[config.mk]
export PLATFORM = asap7
export DESIGN_NAME = imem_fetch_port
export DESIGN_NICKNAME = d
export VERILOG_FILES = /design/src/rtl/imem_fetch_port.sv
export SDC_FILE = /design/constraint.sdc
export NUM_CORES = 2
export LEC_CHECK = 0
export ABC_CLOCK_PERIOD_IN_PS = 330
export BUFFER_PORTS_ARGS = -buffer_cell BUFx4_ASAP7_75t_R
export CORE_ASPECT_RATIO = 0.6
export CORE_MARGIN = 2
export CORE_UTILIZATION = 60
export CORNER = BC
export CTS_BUF_LIST = BUFx8_ASAP7_75t_R
export DETAILED_ROUTE_END_ITERATION = 10
export GPL_TIMING_DRIVEN = 0
export MAX_ROUTING_LAYER = M5
export PLACE_DENSITY = 0.79
export REMOVE_ABC_BUFFERS = 1
export SLEW_MARGIN = 20
export SYNTH_ARGS = -nofsm -noshare
export SYNTH_HDL_FRONTEND = slang
export SYNTH_SLANG_ARGS = --single-unit
[constraint.sdc]
# times in ps, capacitances in fF
create_clock -name clk_i -period 330 [get_ports clk_i]
set_clock_uncertainty 10 [all_clocks]
set_input_delay 16.5 -clock clk_i [delete_from_list [all_inputs] [get_ports clk_i]]
set_output_delay 16.5 -clock clk_i [all_outputs]
set_load 10 [all_outputs]
[src/rtl/imem_fetch_port.sv]
// ---------------------------------------------------------------------------
// imem_fetch_port
//   Parametrised instruction memory. It sits between the PC/fetch stage and
//   decode, and has two ports:
//     - a registered, valid/ready fetch port (latency 1, one fetch per cycle)
//     - a streaming program-load port that fills memory from word 0 upward
//   The block has two modes. In RUN, fetches are served. In LOAD, the memory
//   is being written and fetch is disabled. A faulting fetch returns NOP_WORD
//   with a fault code.
//
// Ports
//   clk_i, rst_i        clock, synchronous active-high reset
//   req_valid_i/ready_o fetch request handshake; req_pc_i is a byte address
//   rsp_valid_o/ready_i fetch response handshake
//   rsp_instr_o         fetched word, or NOP_WORD on fault
//   rsp_pc_o            PC that produced the response
//   rsp_fault_o         2'b00 ok, 2'b01 misaligned, 2'b10 out of range
//   prog_start_i        enter (or restart) LOAD, write pointer back to 0
//   prog_valid_i/data_i word to store at the write pointer
//   prog_done_i         leave LOAD
//   prog_count_o        words written in the current or last load
//   prog_err_o          sticky overflow flag for the current or last load
//   busy_load_o         high while in LOAD
// ---------------------------------------------------------------------------
module imem_fetch_port #(
   parameter int                 XLEN     = 32,
   parameter int                 DEPTH    = 64,
   parameter int                 AW       = $clog2(DEPTH),
   parameter logic [XLEN-1:0]    NOP_WORD = 32'h00000013
) (
   input  logic            clk_i,
   input  logic            rst_i,
   // fetch request
   input  logic            req_valid_i,
   output logic            req_ready_o,
   input  logic [XLEN-1:0] req_pc_i,
   // fetch response
   output logic            rsp_valid_o,
   input  logic            rsp_ready_i,
   output logic [XLEN-1:0] rsp_instr_o,
   output logic [XLEN-1:0] rsp_pc_o,
   output logic [1:0]      rsp_fault_o,
   // program load
   input  logic            prog_start_i,
   input  logic            prog_valid_i,
   input  logic [XLEN-1:0] prog_data_i,
   input  logic            prog_done_i,
   output logic [AW:0]     prog_count_o,
   output logic            prog_err_o,
   output logic            busy_load_o
);

   typedef enum logic {S_RUN = 1'b0, S_LOAD = 1'b1} state_e;

   localparam logic [1:0]  FLT_OK  = 2'b00;
   localparam logic [1:0]  FLT_MIS = 2'b01;
   localparam logic [1:0]  FLT_OOR = 2'b10;
   localparam logic [AW:0] FULL_W  = (AW+1)'(DEPTH);

   state_e            state_q, state_d;

   logic [XLEN-1:0]   mem_q [DEPTH];

   // The write pointer and the word count are the same quantity. The pointer
   // stops at DEPTH, which is why it is one bit wider than a word index.
   logic [AW:0]       ptr_q, ptr_d;
   logic              err_q, err_d;
   logic              full;
   logic              wr_en;

   logic              rsp_valid_q, rsp_valid_d;
   logic [XLEN-1:0]   rsp_instr_q, rsp_instr_d;
   logic [XLEN-1:0]   rsp_pc_q,    rsp_pc_d;
   logic [1:0]        rsp_fault_q, rsp_fault_d;

   logic              accept;
   logic              misaligned;
   logic              out_of_range;

   // ------------------------------------------------------------------------
   // FSM: state register
   // ------------------------------------------------------------------------
   always_ff @(posedge clk_i) begin
      if (rst_i) state_q <= S_RUN;
      else       state_q <= state_d;
   end

   // ------------------------------------------------------------------------
   // FSM: next state. If prog_start and prog_done arrive together in LOAD,
   // prog_start wins and the load restarts.
   // ------------------------------------------------------------------------
   always_comb begin
      state_d = state_q;
      unique case (state_q)
         S_RUN:  if (prog_start_i) state_d = S_LOAD;
         S_LOAD: begin
            if      (prog_start_i) state_d = S_LOAD;
            else if (prog_done_i)  state_d = S_RUN;
         end
         default: state_d = S_RUN;
      endcase
   end

   // ------------------------------------------------------------------------
   // FSM: outputs. req_ready does not wait on req_valid, so an upstream stage
   // can use it directly to decide whether to advance.
   // ------------------------------------------------------------------------
   always_comb begin
      busy_load_o = (state_q == S_LOAD);
      req_ready_o = (state_q == S_RUN) && (!rsp_valid_q || rsp_ready_i);
   end

   // ------------------------------------------------------------------------
   // Program load. A restart in the same cycle as prog_valid drops the word,
   // because the pointer is rewound on that edge.
   // ------------------------------------------------------------------------
   assign full  = (ptr_q == FULL_W);
   assign wr_en = !rst_i && (state_q == S_LOAD) && prog_valid_i &&
                  !prog_start_i && !full;

   always_comb begin
      ptr_d = ptr_q;
      err_d = err_q;
      if (prog_start_i) begin
         ptr_d = '0;
         err_d = 1'b0;
      end else if (state_q == S_LOAD && prog_valid_i) begin
         if (full) err_d = 1'b1;
         else      ptr_d = ptr_q + 1'b1;
      end
   end

   always_ff @(posedge clk_i) begin
      if (rst_i) begin
         ptr_q <= '0;
         err_q <= 1'b0;
      end else begin
         ptr_q <= ptr_d;
         err_q <= err_d;
      end
   end

   // Storage is not reset. A reset in the middle of a load keeps the words
   // that were already written.
   always_ff @(posedge clk_i) begin
      if (wr_en) mem_q[ptr_q[AW-1:0]] <= prog_data_i;
   end

   assign prog_count_o = ptr_q;
   assign prog_err_o   = err_q;

   // ------------------------------------------------------------------------
   // Fetch. Out-of-range is decided on every PC bit above the word index, so
   // high addresses never alias back into the array.
   // ------------------------------------------------------------------------
   assign accept       = req_valid_i && req_ready_o;
   assign misaligned   = |req_pc_i[1:0];
   assign out_of_range = |req_pc_i[XLEN-1:AW+2];

   always_comb begin
      rsp_valid_d = rsp_valid_q;
      rsp_instr_d = rsp_instr_q;
      rsp_pc_d    = rsp_pc_q;
      rsp_fault_d = rsp_fault_q;
      if (accept) begin
         rsp_valid_d = 1'b1;
         rsp_pc_d    = req_pc_i;
         if (misaligned) begin
            rsp_instr_d = NOP_WORD;
            rsp_fault_d = FLT_MIS;
         end else if (out_of_range) begin
            rsp_instr_d = NOP_WORD;
            rsp_fault_d = FLT_OOR;
         end else begin
            rsp_instr_d = mem_q[req_pc_i[AW+1:2]];
            rsp_fault_d = FLT_OK;
         end
      end else if (rsp_ready_i) begin
         // Drained with nothing new: drop valid, keep the data fields.
         rsp_valid_d = 1'b0;
      end
   end

   always_ff @(posedge clk_i) begin
      if (rst_i) begin
         rsp_valid_q <= 1'b0;
         rsp_instr_q <= NOP_WORD;
         rsp_pc_q    <= '0;
         rsp_fault_q <= FLT_OK;
      end else begin
         rsp_valid_q <= rsp_valid_d;
         rsp_instr_q <= rsp_instr_d;
         rsp_pc_q    <= rsp_pc_d;
         rsp_fault_q <= rsp_fault_d;
      end
   end

   assign rsp_valid_o = rsp_valid_q;
   assign rsp_instr_o = rsp_instr_q;
   assign rsp_pc_o    = rsp_pc_q;
   assign rsp_fault_o = rsp_fault_q;

endmodule
==> impl_metrics.tcl <==
set metrics [dict create \
    status "finished, violations left" \
    violations "slew limit, setup timing" \
    r2r_end "mem_q[22][24]" \
    worstSetupEndpoint "rsp_instr_o[21]" \
    synth_top_area_share_pct 44.2 \
    cts_buffers 220 \
    instances_no_fill 11489 \
    grt_pass1_vias 87828 \
    synthCells 10877 \
    overflow 0 \
    power_frac_comb_pct 8.8 \
    finalSetupViolCount 50 \
    post-dp-hpwl_microns 22400 \
    slew_violations 64 \
    power.switching_w 0.00449 \
    hold_class "in -> reg" \
    grt_use_m3_pct 32.5 \
    crit_fanout 125 \
    area_growth_pct 8.51 \
    grt_use_total_pct 22.0 \
    ys_top_cells_by_area "DFFHQNx1 (44%), AO21x1 (18%), NOR2x1 (13%)" \
    busiest_layer "M2" \
    cts.htree.levels 4 \
    grt_pass1_wl_microns 56800 \
    ys_types 41 \
    synth_area_leader_cell "DFFHQNx1" \
    drtIter0Drc 3066 \
    ys_seq_elements 2124 \
    use_m4_pct 6.42 \
    power_frac_seq_pct 52.4 \
    finalCritPeriodShare_pct 109 \
    ir_drop_mv 4.54 \
    async_flop_share_pct 0 \
    num_rows 138 \
    ys.warnings.count 1 \
    final_net_count 10996 \
    post-route-util_pct 65.5 \
    start_kind "input port" \
    n_antenna_cell 0 \
    grt_max_degree 143 \
    dieArea_sq_um 2750 \
    die_w_microns 66.4 \
    critPathLaunch "req_pc_i[2]" \
    cts_tree "built" \
    ys.flop_type "DFFHQNx1" \
    min_period_ps 360 \
    p_leak_nw 1060 \
    critPathKind "in -> reg" \
    core_area_sq_um 2320 \
    crit_required_ps 410 \
    io_pins 148 \
    via_count 104385 \
    switching_share_pct 23.9 \
    clkPwrFrac_pct 38.8 \
    total_power_w 0.0188 \
    wl_per_cell_microns 3.61 \
    cts_buffer_depth 4 \
    fillCellCount 10174 \
    final.setup.tns_ps -340 \
    worst_slew_pin_slew_ps 396 \
    avgSynthCellArea_sq_um 0.129 \
    viasPerCell 9.09 \
    rr_worst_depth 8 \
    clock_latency_ps 102 \
    io_buffers 147 \
    synth_area_sq_um 1400 \
    cts-root-buf "BUFx8" \
    slew_headroom_pct -23.8 \
    dr.pass1.iters 5 \
    fmax_mhz 2780 \
    r2r_slack_ps -5 \
    ys_seq_area_share_pct 44.2 \
    cap_violations 0 \
    clock_sinks 2124 \
    internal_power_w 0.0143 \
    globalplace.congestion 0.632 \
    hold_viol 0 \
    layout-drive-gt1-share_pct 24.3 \
    grt_setup_unrepaired "true" \
    die_h_microns 41.4 \
    drtAntennaViolNets 0 \
    dp.cells 10536 \
    crit_arrival_ps 440 \
    drc_errors 0 \
    start_util_pct 60.3 \
    setup_slack_ps -30.2 \
    clk_pin_slew_ps 13 \
    wirelength_microns 41500 \
    power.density_nw_per_um2 12400 \
    timing.rr.start "prog_count_o[1]" \
    grtUsagem2_pct 41.5 \
    critPathCaptureType "flip-flop" \
]
==> worst max-delay path, stage by stage <==
cell      delay, ps
BUFx16f          15
BUFx16f          33
BUFx16f          67
AND2x2           22
AO21x1           16
AO22x1           20
AO221x1          23
OA211x2          23
OR3x1            29
AOI221x1         13
BUFx2            18
==> power by group through the flow <==
stage	combinational (W)	sequential (W)	clock (W)
2_1_floorplan	0.000682	0.0102	0
3_3_place_gp	0.00138	0.0102	0
3_5_place_dp	0.00126	0.0102	0
4_1_cts	0.00151	0.00985	0.00718
5_1_grt	0.00168	0.00984	0.00750
6_report	0.00165	0.00985	0.00729
==> how the worst min path moves through the flow <==
stage	start	to	slack (ps)	cells past startpoint
final	req_pc_i[3]	rsp_instr_o[23]	4	7
after CTS	req_pc_i[4]	rsp_instr_o[17]	0.4	5
after global routing	req_pc_i[3]	rsp_instr_o[19]	-0.7	6
after floorplan	rst_i	rsp_fault_o[0]	2	1
after global placement	rsp_fault_o[0]	rsp_fault_o[0]	31	1
after detailed placement	rsp_fault_o[0]	rsp_fault_o[0]	30	1
==> flip-flops by register name, indices dropped and copies added (netlist names) <==
name	cells
rsp_fault_o	2
prog_count_o	7
rsp_instr_o	32
busy_load_o	1
rsp_pc_o	32
prog_err_o	1
rsp_valid_o	1
mem_q	2048
==> Yosys cell counts (3+ instances only) <==
cell,n
OR4x1,41
AOI211x1,24
NAND2x1,317
AO33x2,7
AO221x1,107
INVx2,3
OA21x2,138
NOR2x1,2066
BUFx4f,5
AND2x2,803
AO21x1,2836
AOI22x1,19
OA33x2,14
INVx1,363
DFFHQNx1,2124
AND4x2,3
OAI21x1,70
AOI221x1,32
NOR3x1,3
AND4x1,8
BUFx6f,99
OR3x1,110
AO22x1,106
BUFx3,86
AO32x1,33
BUFx2,900
OA211x2,398
AO211x2,6
OA22x2,6
OR2x2,86
AOI21x1,9
OR5x1,6
AND3x1,38
==> per-stage QoR <==
stage	area [sq um]	hold WS, ps	setup WS [ps]
2_1_floorplan	1310	1.76	-584
3_3_place_gp	1340	30.7	-5068
3_5_place_dp	1400	30.4	-287
4_1_cts	1500	0.351	2.98
5_1_grt	1520	-0.694	-3.84
6_report	1520	3.52	-30.2
==> routing by layer <==
metal / vias to the layer above / wire length [microns]
M7: - / 0
M6: 0 / 0
M5: 0 / 926
M4: 886 / 8650
M3: 10657 / 18600
M2: 56356 / 13400
M1: 36486 / -
==> cell families (layout without fill, tap and decap cells) <==
group / Yosys count / after routing / share of synthesized area (%)
simple gates: 3485 / 3490 / 21.9
buf+inv: 1456 / 1647 / 7.44
xor+xnor: 2 / 2 / 0.0229
compound gates: 3810 / 3810 / 26.5
flops: 2124 / 2124 / 44.2
==> placed cells by master, fill, tap and decap left out, types with 8 or more instances in the layout <==
cell type	synthesis	layout
DFFHQNx1	2124	2120
NOR2x2	0	8
BUFx3	86	64
OA211x2	398	398
AND4x1	8	8
OR4x1	41	41
BUFx16f	0	201
BUFx8	0	314
OAI21x1	70	70
AO32x1	33	33
NOR2x1	2066	2059
AND3x1	38	33
AOI22x1	19	19
AND2x2	803	783
BUFx2	900	370
OR2x2	86	86
AOI221x1	32	32
BUFx12f	0	46
INVx1	363	448
OA33x2	14	14
NAND2x1	317	316
AO22x1	106	105
OA21x2	138	138
AOI211x1	24	24
AO21x1	2836	2834
BUFx6f	99	21
AND2x4	0	18
AO221x1	107	107
OR3x1	110	110
BUFx4	0	147
AOI21x1	9	9
==> repair_timing <==
action                                  4_1_cts  5_1_grt
hold buffers                                330       41
endpoints found under the setup margin      230      157
gates resized for setup                     112       51
pin swaps                                    20       36
gates cloned                                 86       22
endpoints found under the hold margin      2041      248
setup buffers                                42       43
==> cell type report <==
class | instances | area (sq um) | area share [%]
timing repair buffer | 908 | 139 | 9.13
sequential | 2124 | 619 | 40.7
multi-input combinational | 7302 | 681 | 44.8
clock inverter | 96 | 4.39 | 0.289
inverter | 366 | 16.8 | 1.10
clock buffer | 274 | 47.9 | 3.15
timing repair inverter | 3 | 0.350 | 0.0230
tap | 416 | 12.1 | 0.798
No activity file was read; power rests on OpenSTA's default activity.
